[src/rtl/lsu_pkg.sv]
// Shared types and constants for the load/store unit.
package lsu_pkg;

  typedef enum logic [2:0] {
    OP_SB, OP_SH, OP_SW, OP_LB, OP_LH, OP_LW, OP_LBU, OP_LHU
  } op_e;

  typedef enum logic [1:0] {
    S_IDLE, S_REQ, S_DONE, S_ERR
  } state_e;

  typedef logic [1:0] size_t;
  localparam size_t SZ_B = 2'd0;
  localparam size_t SZ_H = 2'd1;
  localparam size_t SZ_W = 2'd2;

  localparam logic [3:0] BE_BYTE    = 4'b0001;
  localparam logic [3:0] BE_HALF_LO = 4'b0011;
  localparam logic [3:0] BE_HALF_HI = 4'b1100;
  localparam logic [3:0] BE_WORD    = 4'b1111;

  function automatic size_t op_size(input op_e op);
    case (op)
      OP_SB, OP_LB, OP_LBU: return SZ_B;
      OP_SH, OP_LH, OP_LHU: return SZ_H;
      default:              return SZ_W;
    endcase
  endfunction

  function automatic logic op_is_load(input op_e op);
    return (op == OP_LB) || (op == OP_LH) || (op == OP_LW) ||
           (op == OP_LBU) || (op == OP_LHU);
  endfunction

  function automatic logic op_signed(input op_e op);
    return (op == OP_LB) || (op == OP_LH);
  endfunction

endpackage

[src/rtl/lsu_mem_if_load_align.sv]
// Selects the addressed byte/halfword of a read word and extends it to 32 bits.
module lsu_load_align
  import lsu_pkg::*;
(
  input  logic [31:0] rdata,
  input  logic [1:0]  offset,
  input  size_t       size,
  input  logic        sign_ext,
  output logic [31:0] result
);

  logic [7:0]  byte_v;
  logic [15:0] half_v;

  // Lane selection and sign/zero extension
  always_comb begin
    byte_v = rdata[{offset, 3'b000} +: 8];
    half_v = offset[1] ? rdata[31:16] : rdata[15:0];
    case (size)
      SZ_B:    result = {{24{sign_ext & byte_v[7]}}, byte_v};
      SZ_H:    result = {{16{sign_ext & half_v[15]}}, half_v};
      default: result = rdata;
    endcase
  end

endmodule

[src/rtl/lsu_mem_if.sv]
// Load/store unit: one bus transaction per decoded load/store strobe.
module lsu_mem_if
  import lsu_pkg::*;
#(
  parameter int unsigned TIMEOUT_CYCLES = 255,
  parameter int unsigned CNT_W          = 8
) (
  input  logic        clk,
  input  logic        rst_n,
  input  logic        start,
  input  logic        sb,
  input  logic        sh,
  input  logic        sw,
  input  logic        lb,
  input  logic        lh,
  input  logic        lw,
  input  logic        lbu,
  input  logic        lhu,
  input  logic [31:0] addr,
  input  logic [31:0] wdata,
  output logic        busy,
  output logic        done,
  output logic        misalign,
  output logic        timeout,
  output logic [31:0] rdata_out,
  output logic        mem_req,
  output logic        mem_we,
  output logic [31:0] mem_addr,
  output logic [3:0]  mem_be,
  output logic [31:0] mem_wdata,
  input  logic        mem_ack,
  input  logic [31:0] mem_rdata
);

  state_e      state_q, state_d;
  op_e         op_in, op_q;
  logic [1:0]  off_q;
  logic [CNT_W-1:0] cnt_q;
  logic        to_q;
  logic [31:0] rdata_q;
  logic        we_q;
  logic [31:0] maddr_q, mwdata_q;
  logic [3:0]  be_q;

  logic [7:0]  flags;
  logic        one_hot, accept, misalign_in, last_cycle;
  size_t       size_in;
  logic [3:0]  be_in;
  logic [31:0] wdata_in, align_result;

  assign flags       = {lhu, lbu, lw, lh, lb, sw, sh, sb};
  assign one_hot     = (flags != '0) && ((flags & (flags - 8'd1)) == '0);
  assign accept      = (state_q == S_IDLE) && start && one_hot;
  assign size_in     = op_size(op_in);
  assign misalign_in = ((size_in == SZ_H) && addr[0]) ||
                       ((size_in == SZ_W) && (addr[1:0] != 2'b00));
  assign last_cycle  = (cnt_q == CNT_W'(TIMEOUT_CYCLES - 1));

  // Map the one-hot strobe vector onto the op enum (only used when one-hot)
  always_comb begin
    op_in = OP_SB;
    for (int unsigned i = 0; i < 8; i++) begin
      if (flags[i]) op_in = op_e'(3'(i));
    end
  end

  // Lane enables and lane-replicated store data for the incoming op
  always_comb begin
    case (size_in)
      SZ_B: begin
        be_in    = BE_BYTE << addr[1:0];
        wdata_in = {4{wdata[7:0]}};
      end
      SZ_H: begin
        be_in    = addr[1] ? BE_HALF_HI : BE_HALF_LO;
        wdata_in = {2{wdata[15:0]}};
      end
      default: begin
        be_in    = BE_WORD;
        wdata_in = wdata;
      end
    endcase
    if (op_is_load(op_in)) wdata_in = '0;
  end

  lsu_load_align u_align (
    .rdata    (mem_rdata),
    .offset   (off_q),
    .size     (op_size(op_q)),
    .sign_ext (op_signed(op_q)),
    .result   (align_result)
  );

  // State register
  always_ff @(posedge clk or negedge rst_n) begin
    if (!rst_n) state_q <= S_IDLE;
    else        state_q <= state_d;
  end

  // Next-state logic; an ack on the final counted cycle takes priority over timeout
  always_comb begin
    state_d = state_q;
    case (state_q)
      S_IDLE: if (accept) state_d = misalign_in ? S_ERR : S_REQ;
      S_REQ:  if (mem_ack || last_cycle) state_d = S_DONE;
      default: state_d = S_IDLE;
    endcase
  end

  // Status and bus-request outputs decoded from state
  always_comb begin
    busy     = (state_q != S_IDLE);
    done     = (state_q == S_DONE) || (state_q == S_ERR);
    misalign = (state_q == S_ERR);
    timeout  = (state_q == S_DONE) && to_q;
    mem_req  = (state_q == S_REQ);
  end

  // Request capture, timeout counter and load result register
  always_ff @(posedge clk or negedge rst_n) begin
    if (!rst_n) begin
      op_q     <= OP_SB;
      off_q    <= '0;
      cnt_q    <= '0;
      to_q     <= 1'b0;
      rdata_q  <= '0;
      we_q     <= 1'b0;
      maddr_q  <= '0;
      be_q     <= '0;
      mwdata_q <= '0;
    end else begin
      cnt_q <= (state_q == S_REQ) ? cnt_q + CNT_W'(1) : '0;
      if (accept) begin
        to_q <= 1'b0;
        if (!misalign_in) begin
          op_q     <= op_in;
          off_q    <= addr[1:0];
          we_q     <= !op_is_load(op_in);
          maddr_q  <= {addr[31:2], 2'b00};
          be_q     <= be_in;
          mwdata_q <= wdata_in;
        end
      end
      if (state_q == S_REQ) begin
        if (mem_ack) begin
          if (op_is_load(op_q)) rdata_q <= align_result;
        end else if (last_cycle) begin
          to_q <= 1'b1;
        end
      end
    end
  end

  assign rdata_out = rdata_q;
  assign mem_we    = we_q;
  assign mem_addr  = maddr_q;
  assign mem_be    = be_q;
  assign mem_wdata = mwdata_q;

endmodule
[config.mk]
export PLATFORM = ihp-sg13g2
export DESIGN_NAME = lsu_mem_if
export DESIGN_NICKNAME = d
export VERILOG_FILES = /design/src/rtl/lsu_pkg.sv /design/src/rtl/lsu_mem_if_load_align.sv /design/src/rtl/lsu_mem_if.sv
export SDC_FILE = /design/constraint.sdc
export NUM_CORES = 1
export LEC_CHECK = 0
export BUFFER_PORTS_ARGS = -buffer_cell sg13g2_buf_1
export CORE_ASPECT_RATIO = 0.7
export CORE_MARGIN = 30
export CORE_UTILIZATION = 25
export CTS_BUF_LIST = sg13g2_buf_8
export CTS_CLUSTER_DIAMETER = 200
export CTS_CLUSTER_SIZE = 4
export DETAILED_ROUTE_END_ITERATION = 12
export PLACE_DENSITY = 0.54
export SYNTH_ARGS = -nofsm -noshare
export SYNTH_HDL_FRONTEND = slang
export SYNTH_SLANG_ARGS = --single-unit
[constraint.sdc]
create_clock -name clk -period 3.92 [get_ports clk]
set_input_delay 0.784 -clock clk [delete_from_list [all_inputs] [get_ports clk]]
set_output_delay 0.784 -clock clk [all_outputs]
set_load 0.01 [all_outputs]
==> impl_metrics.toml, run 1 <==
[run_status]
outcome = "finished, violations left"
violations = "max-fanout violations"

[sta]
tightest_slew_ps = 554
setup_viol = 0
setup_slack_ps = 1360
finalSetupTns_ps = 0
fmax_mhz = 390
period_share_pct = 65.4
fin_skew_ps = 9.50
slew_viol_final = 0
relSlewSlack_pct = 77.9
final.min_clock_period_ps = 2560
drv_fanout = 1
hold_viol_final = 0
rsz0062_at_grt = "false"

[setup_path]
startpoint_type = "input port"
endpoint_kind = "flop"
cp_common_cell = "buf_1"
crit_arrival_ps = 2750
required_ps = 4100
r2r_cells = 8
crit_path_cell_trace = "buf_1, or2_1, a221oi_1, inv_2, a221oi_1, buf_4, buf_1, buf_1, mux2_1"
slowest_stage = "a221oi_1"
cpPeakStageDelay_ps = 400
regToRegSetupSlack_ps = 2000
crit_fanout = 8
startpoint = "lh"
crit_type = "in2reg"
r2r-start = "state_q[0]"
r2r-end = "mem_addr[5]"

[final_layout]
diodes = 0
finalNetCount = 972
area_delta_synth_final_pct = 24.5
drive_gt1_share_pct = 6.06
final_cells = 875

[yosys]
ys_ff_latch = 115
synth_common_cells = "115 x dfrbpq_1, 80 x mux2_1, 50 x a22oi_1"
yosys_warnings = 1
yosysSeqAreaShare_pct = 51.9
synth_top_area_share_pct = 51.9
yosysMostFrequentCell = "dfrbpq_1"
yosysUniqueCellTypes = 31
synthTopCellsByArea = "dfrbpq_1 52%, mux2_1 13%, a22oi_1 5.0%"
syn_inst = 589
synth_area_leader_cell = "dfrbpq_1"
syn_avg_cell_area_um2 = 18.4
synthesis.area_um2 = 10900
synth-main-ff-cell = "dfrbpq_1"

[global_route]
grt_max_degree = 17
grt_overflow_total = 0
grt_usage_pct = 5.73
grt_pass1_wl_um = 45100
grt_antenna_before_repair = 0
grt_pass1_vias = 5852

[clock_tree]
cts_resized = 0
cts_sinks = 115
htreeDepth = 5
ctsHoldBuffers = 0
cts_setup_buffers = 0
cts_root_buf = "buf_8"
cts_made_buffers = 49
cts_tree = "done"
insertion_delay_ps = 310
clk_pin_slew_ps = 20
cts_max_path_buffers = 3

[power_and_ir_drop]
p_clk_share_pct = 42.0
ir_worst_vdd_mv = 3.09
seqPwrFrac_pct = 50.2
switchingPower_w = 0.000621
p_leak_nw = 1910
fin_total_pwr_w = 0.00328
pwr-share-comb_pct = 7.8
sw_frac_of_total_pct = 19.0
power_density_nw_per_um2 = 242
internal_power_w = 0.00265

[detailed_routing]
drt_iter0_markers = 192
vias = 5248
firstDrtPassIters = 4
viasPerCell = 6.00
drt_wl_total_um = 31700
drc = 0
ant_nets = 0
wl_per_cell_um = 36.2

[placed_design]
hpwl_um = 25700
portBuffers = 211
place_ws_ps = 994
place_inst = 813
routabilityCongestion = 0.586

[floorplanning]
num_io_pins = 214
die_y_um = 234
core-area_um2 = 43200
fp.dieW_um = 309
taps = 0
dieArea_um2 = 72500
num_rows = 46
initial_core_util_pct = 25.1

[min_path]
hold_start = "rdata_out[31]"
worstHoldEndpoint = "rdata_out[31]"
min_path_type = "reg2reg"
whs_path_depth = 2

[job]
cap_violations = 0
[metal layers]
metal | part of all wire, % | GRT usage [%] | wire, µm
Metal2 | 47 | 12.2 | 14800
Metal3 | 52 | 10.8 | 16500
Metal4 | 1.2 | 0 | 371
Metal5 | 0.019 | 0 | 6
[placed cells by master, fill, tap and decap left out]
cell and n:
nand2b_1 14, nand4_1 4, buf_4 1, o21ai_1 22, nor2b_1 4, xnor2_1 5
nor3_2 1, or2_1 11, nand3_1 35, a22oi_1 50, mux4_1 1, inv_2 1
a21oi_1 32, mux2_1 80, buf_8 49, a21oi_2 1, dfrbpq_1 115, nand2_1 37
tielo 2, inv_1 47, nand3b_1 9, a221oi_1 12, and2_1 22, nor2_1 25
and3_1 2, buf_1 273, xor2_1 4, a21o_1 12, nor4_1 1, nor3_1 3
[worst max-delay path: cells and delay by family]
kind | cells | cell delay [ps]
AOI/OAI and AO/OA | 2 | 750
buffers and inverters | 5 | 860
muxes | 1 | 210
and+or+nand+nor | 1 | 150
[power groups by stage]
stage / sequential, W / combinational, W / clock (W)
2_1_floorplan: 0.00166 / 0.000139 / 0
3_3_place_gp: 0.00166 / 0.000256 / 0
3_5_place_dp: 0.00166 / 0.000257 / 0
4_1_cts: 0.00164 / 0.000257 / 0.00140
5_1_grt: 0.00165 / 0.000284 / 0.00146
6_report: 0.00164 / 0.000254 / 0.00138
[stage by stage]
stage	area, µm²	util [%]	hold slack (ps)
2_1_floorplan	10900	-	291
3_3_place_gp	12300	28.4	284
3_5_place_dp	12300	28.4	288
4_1_cts	13500	31.3	296
5_1_grt	13500	31.3	309
6_report	13500	31.3	292
[logic make-up (layout without fill, tap and decap cells)]
group / count (synthesis) / after routing / share of synthesized area, %
AND/OR/NAND/NOR: 168 / 168 / 13.5
XOR/XNOR: 9 / 9 / 1.20
buffers and inverters: 86 / 371 / 6.98
flip-flops: 115 / 115 / 51.9
multiplexers: 81 / 81 / 13.7
AO/OA/AOI/OAI: 129 / 129 / 12.6
other: 1 / 2 / 0.0668
[cell type report]
cell class / instances / area, µm²
inverter: 35 / 192
clock inverter: 13 / 70.8
multi-input combinational: 387 / 4460
fill: 2909 / 29700
tie: 2 / 14.5
clock buffer: 49 / 1160
sequential: 115 / 5630
timing repair buffer: 274 / 2000
[worst max-delay path by stage]
stage	end
6_report	mem_addr[5]
3_5_place_dp	mem_addr[22]
4_1_cts	mem_addr[5]
2_1_floorplan	off_q[1]
5_1_grt	mem_addr[6]
3_3_place_gp	mem_addr[24]
[state kept, by name (all words and copies together), names as in the netlist]
| name | cells |
|---|---|
| cnt_q | 8 |
| mem_addr | 30 |
| mem_be | 4 |
| mem_wdata | 32 |
| mem_we | 1 |
| off_q | 2 |
| op_q | 3 |
| rdata_out | 32 |
| state_q | 2 |
| to_q | 1 |
No activity file was read; power rests on OpenSTA's default activity.
==> run 2: changes to the inputs <==
--- a/config.mk
+++ b/config.mk
@@ -5,6 +5,7 @@
 export SDC_FILE = /design/constraint.sdc
 export NUM_CORES = 1
 export LEC_CHECK = 0
+export ABC_AREA = 1
 export BUFFER_PORTS_ARGS = -buffer_cell sg13g2_buf_1
 export CORE_ASPECT_RATIO = 0.7
 export CORE_MARGIN = 30
==> constraint.sdc (replaced) <==
create_clock -name clk -period 2.6 [get_ports clk]
set_input_delay 0.52 -clock clk [delete_from_list [all_inputs] [get_ports clk]]
set_output_delay 0.52 -clock clk [all_outputs]
set_load 0.01 [all_outputs]
==> run 2 against run 1 <==
Hold slack lost 8.2 ps; die area shrank 1.0%; first-iteration DRC count shrank 21%; critical path depth grew 5; sequential share of layout area grew 0.31 points; the run still ends with max-fanout violations unresolved; largest power group unchanged; synthesized area shrank 1.3%; non-clock buffer count grew 10; setup slack lost 590 ps; clock-buffer cell count is the same; cell area shrank 0.74%; register-to-register slack lost 1100 ps; clock power grew 49%.
==> impl_metrics.toml, run 2 <==
[floorplanning]
taps = 0
die_y_um = 233
num_io_pins = 214
fp.dieW_um = 307
core-area_um2 = 42000
initial_core_util_pct = 25.5
num_rows = 45
dieArea_um2 = 71700

[yosys]
yosys_warnings = 1
yosysSeqAreaShare_pct = 52.6
synthesis.area_um2 = 10700
ys_ff_latch = 115
synthTopCellsByArea = "dfrbpq_1 53%, nand2_1 12%, inv_1 5.4%"
syn_avg_cell_area_um2 = 15.4
synth_area_leader_cell = "dfrbpq_1"
synth_common_cells = "180 x nand2_1, 115 x dfrbpq_1, 106 x inv_1"
syn_inst = 698
yosysUniqueCellTypes = 31
synth_top_area_share_pct = 52.6
yosysMostFrequentCell = "nand2_1"
synth-main-ff-cell = "dfrbpq_1"

[detailed_routing]
firstDrtPassIters = 4
drc = 0
wl_per_cell_um = 31.1
drt_iter0_markers = 151
drt_wl_total_um = 31300
viasPerCell = 5.40
ant_nets = 0
vias = 5434

[power_and_ir_drop]
internal_power_w = 0.00406
sw_frac_of_total_pct = 19.4
switchingPower_w = 0.000979
fin_total_pwr_w = 0.00504
ir_worst_vdd_mv = 8.14
pwr-share-comb_pct = 8.3
p_clk_share_pct = 40.9
p_leak_nw = 1840
power_density_nw_per_um2 = 376
seqPwrFrac_pct = 50.8

[sta]
setup_viol = 0
whs_ps = 284
final.min_clock_period_ps = 1830
hold_viol_final = 0
finalSetupTns_ps = 0
drv_fanout = 1
tightest_slew_ps = 312
fin_skew_ps = 6.08
fmax_mhz = 545
slew_viol_final = 0
relSlewSlack_pct = 87.5
period_share_pct = 70.5
rsz0062_at_grt = "false"

[clock_tree]
cts_max_path_buffers = 3
insertion_delay_ps = 300
ctsHoldBuffers = 0
cts_tree = "done"
cts_setup_buffers = 0
clk_pin_slew_ps = 20
cts_resized = 0
htreeDepth = 5
cts_root_buf = "buf_8"
cts_made_buffers = 49
cts_sinks = 115

[global_route]
grt_overflow_total = 0
grt_pass1_vias = 6091
grt_pass1_wl_um = 45700
grt_max_degree = 17
grt_usage_pct = 5.76
grt_antenna_before_repair = 0

[final_layout]
mostFrequentLayoutCell = "buf_1"
finalNetCount = 1104
seq_area_um2 = 5630
area_delta_synth_final_pct = 25.3
drive_gt1_share_pct = 9.63
diodes = 0
layout_common_cells = "281 x buf_1, 180 x nand2_1, 119 x inv_1, 115 x dfrbpq_1, 54 x o21ai_1"
fill_cells = 2891
multiInputGateArea_um2 = 3890

[setup_path]
startpoint_type = "input port"
required_ps = 2780
crit_type = "in2reg"
r2r_cells = 11
crit_arrival_ps = 2020
endpoint_kind = "flop"
crit_fanout = 8
cpPeakStageDelay_ps = 180
slowest_stage = "buf_1"
crit_path_cell_trace = "buf_1, nor2_2, nand2_1, nor2_1, nand3_1, nand2_1, o21ai_1, nand2_2, nand2_2, buf_1, buf_1, buf_1, nand2_1, nand2_1"

[placed_design]
portBuffers = 211
hpwl_um = 26000
routabilityCongestion = 0.594

[job]
cap_violations = 0

[run_status]
outcome = "finished, violations left"
violations = "max-fanout violations"

[min_path]
whs_path_depth = 2
min_path_type = "reg2reg"
[run 2: cell types whose count changed after synthesis, moves of 20 or more]
cell     before  now
mux2_1       80    8
nand2_2       0   38
nand2_1      37  180
and2_1       22    2
inv_1        34  106
o21ai_1      22   54
a22oi_1      50   19
[run 2: path summary, 6_finish.rpt]
path | start | endpoint | slack (ps)
min in group asynchronous | rst_n | mem_wdata[6] | 700
worst min register to register | mem_addr[28] | mem_addr[28] | 280
max in group asynchronous | rst_n | mem_addr[10] | 1390
worst min-delay path | mem_addr[28] | mem_addr[28] | 280
worst max register to register | state_q[1] | mem_wdata[5] | 880
worst max-delay path | lw | mem_wdata[5] | 770
[run 2: worst max-delay path, delay by kind of cell]
kind,cells,cell delay (ps)
AO/OA/AOI/OAI,1,110
AND/OR/NAND/NOR,9,800
buffers and inverters,4,570
[run 2: logic make-up (layout without fill, tap and decap cells)]
kind of cell | Yosys count | in the layout | share of synthesized area (%)
buf+inv | 146 | 454 | 11.1
flops | 115 | 115 | 52.6
simple gates | 309 | 309 | 23.6
mux | 8 | 8 | 1.35
compound gates | 118 | 118 | 11.2
other cells | 1 | 2 | 0.0677
xor+xnor | 1 | 1 | 0.135
[run 2: cell type report]
class,instances,share of cell area (%)
sequential,115,42.0
timing repair buffer,284,15.4
inverter,108,4.43
clock buffer,49,8.61
clock inverter,13,0.527
multi-input combinational,436,29.0
tie,2,0.108
[run 2: routing by layer]
layer   GRT usage [%]  wire [µm]  vias to the layer above
Metal1              -          -                     2928
Metal2           11.8      14600                     2479
Metal3           11.2      16600                       27
Metal4              0         95                        0
Metal5              0          0                        -
[run 2: through the flow]
| stage | area, µm² | worst slack (ps) | utilization [%] | instances |
|---|---|---|---|---|
| finish | 13400 | 766 | 31.9 | 1007 |
| global route | 13400 | 586 | 31.9 | 1007 |
| CTS | 13400 | 759 | 31.9 | 1007 |
| detailed placement | 12200 | 434 | 29.0 | 945 |
| global placement | 12200 | 491 | 29.0 | 945 |
| floorplan | 10700 | 851 | - | 699 |
[run 2: power groups by stage]
stage,combinational [W],sequential (W),clock [W]
3_5_place_dp,0.000425,0.00258,0
3_3_place_gp,0.000425,0.00258,0
5_1_grt,0.000472,0.00258,0.00220
6_report,0.000418,0.00256,0.00206
4_1_cts,0.000427,0.00257,0.00208
2_1_floorplan,0.000183,0.00260,0
==> run 3: changes to the inputs <==
==> constraint.sdc (replaced) <==
create_clock -name clk -period 1.8 [get_ports clk]
set_input_delay 0.36 -clock clk [delete_from_list [all_inputs] [get_ports clk]]
set_output_delay 0.36 -clock clk [all_outputs]
set_load 0.01 [all_outputs]
==> run 3 against run 2 <==
The run still ends with max-fanout violations unresolved; non-clock buffer count up 10; global-route usage hardly changed; final cell count up 0.99%; total power is 44% higher; first-iteration DRC count grew 8.6%; combinational power up 46%; die area unchanged; clock-buffer cell count unchanged; critical path depth shrank 4; critical path type is now reg2reg; largest cell class unchanged.
==> impl_metrics.toml, run 3 (synthesis gave the netlist of run 2 again) <==
[detailed_routing]
ant_nets = 0
wl_per_cell_um = 31.0
drc = 0
drt_iter0_markers = 164
viasPerCell = 5.36
vias = 5452
firstDrtPassIters = 4
drt_wl_total_um = 31500

[placed_design]
routabilityCongestion = 0.592
place_ws_ps = 49.6
dpl_cell_area_um2 = 12500
hpwl_um = 26400
portBuffers = 211

[setup_path]
crit_fanout = 8
r2r_cells = 10
r2r-start = "state_q[1]"
cpPeakStageDelay_ps = 210
crit_arrival_ps = 1640
startpoint_type = "flop"
slowest_stage = "dfrbpq_1"
endpoint_kind = "flop"
crit_path_cell_trace = "nor2_1, nand4_1, a221oi_1, nand3_1, inv_1, nand2_2, buf_8, buf_8, buf_4, o21ai_1"
crit_type = "reg2reg"
r2r-end = "mem_addr[25]"
regToRegSetupSlack_ps = 330
cp_common_cell = "buf_8"
required_ps = 1960

[floorplanning]
die_y_um = 233
num_rows = 45
core-area_um2 = 42000
dieArea_um2 = 71700
taps = 0
fp.dieW_um = 307
num_io_pins = 214
initial_core_util_pct = 25.5

[min_path]
min_path_type = "in2reg"
worstHoldEndpoint = "mem_addr[14]"
whs_path_depth = 3
hold_start = "addr[14]"

[clock_tree]
cts_sinks = 115
cts_root_buf = "buf_8"
htreeDepth = 5
insertion_delay_ps = 300
ctsHoldBuffers = 0
clk_pin_slew_ps = 20
cts_resized = 0
cts_tree = "done"
cts_made_buffers = 49
cts_setup_buffers = 0
cts_max_path_buffers = 3

[sta]
fmax_mhz = 678
fin_skew_ps = 5.95
drv_fanout = 1
hold_viol_final = 0
period_share_pct = 81.9
tightest_slew_ps = 327
setup_viol = 0
rsz0062_at_grt = "false"
relSlewSlack_pct = 87.0
slew_viol_final = 0
setup_slack_ps = 325
final.min_clock_period_ps = 1470
finalSetupTns_ps = 0

[final_layout]
multiInputGateArea_um2 = 3890
fill_cells = 2874
mostFrequentLayoutCell = "buf_1"
layout_common_cells = "267 x buf_1, 180 x nand2_1, 119 x inv_1, 115 x dfrbpq_1, 57 x buf_8"
drive_gt1_share_pct = 11.9
finalNetCount = 1114
postLayoutCellArea_um2 = 13700
diodes = 0
area_delta_synth_final_pct = 28.0
seq_area_um2 = 5630

[power_and_ir_drop]
p_leak_nw = 1820
ir_worst_vdd_mv = 15.0
power_density_nw_per_um2 = 531

[global_route]
grt_antenna_before_repair = 0
grt_max_degree = 17
grt_overflow_total = 0
grt_usage_pct = 5.73
grt_pass1_vias = 6081
grt_pass1_wl_um = 45300

[job]
cap_violations = 0

[run_status]
violations = "max-fanout violations"
outcome = "finished, violations left"
==> run 3: cell type report <==
class	count	area share [%]
Tie cell	2	0.106
Inverter	108	4.34
Sequential cell	115	41.0
Multi-Input combinational cell	436	28.3
Clock inverter	13	0.516
Clock buffer	49	8.42
Timing Repair Buffer	294	17.2
==> run 3: metrics by stage <==
stage / hold WS (ps) / cells / util, % / power [W]
2_1_floorplan: 259 / 699 / - / 0.00402
3_3_place_gp: 275 / 955 / 29.7 / 0.00435
3_5_place_dp: 279 / 955 / 29.7 / 0.00435
4_1_cts: 201 / 1017 / 32.6 / 0.00735
5_1_grt: 202 / 1017 / 32.6 / 0.00756
6_report: 231 / 1017 / 32.6 / 0.00729
==> run 3: worst max-delay path by stage <==
stage	from	to	slack (ps)	cells past startpoint
global route	state_q[1]	mem_addr[25]	130	10
floorplan	sw	mem_wdata[18]	210	21
CTS	state_q[1]	mem_addr[25]	290	10
detailed placement	sw	mem_addr[25]	50	19
global placement	sh	mem_be[2]	90	13
finish	state_q[1]	mem_addr[25]	330	10
==> run 3: metal layers <==
layer,part of all wire [%],vias to the layer above,routed length (µm),track usage (%)
Metal1,-,2943,-,-
Metal2,46,2477,14600,11.6
Metal5,0,-,0,0
Metal3,53,32,16800,11.2
Metal4,0.32,0,101,0
==> run 3: power by group <==
group / total (W) / switching, W / internal (W)
Combinational: 0.000612 / 0.000386 / 0.000226
Sequential: 0.00370 / 0.0000649 / 0.00364
Clock: 0.00297 / 0.000962 / 0.00201
==> run 3: worst max-delay path: cells and delay by family (launching register included) <==
kind,cells,cell delay [ps]
and+or+nand+nor,4,530
buffers and inverters,4,370
AOI/OAI and AO/OA,2,220
DFF,1,210
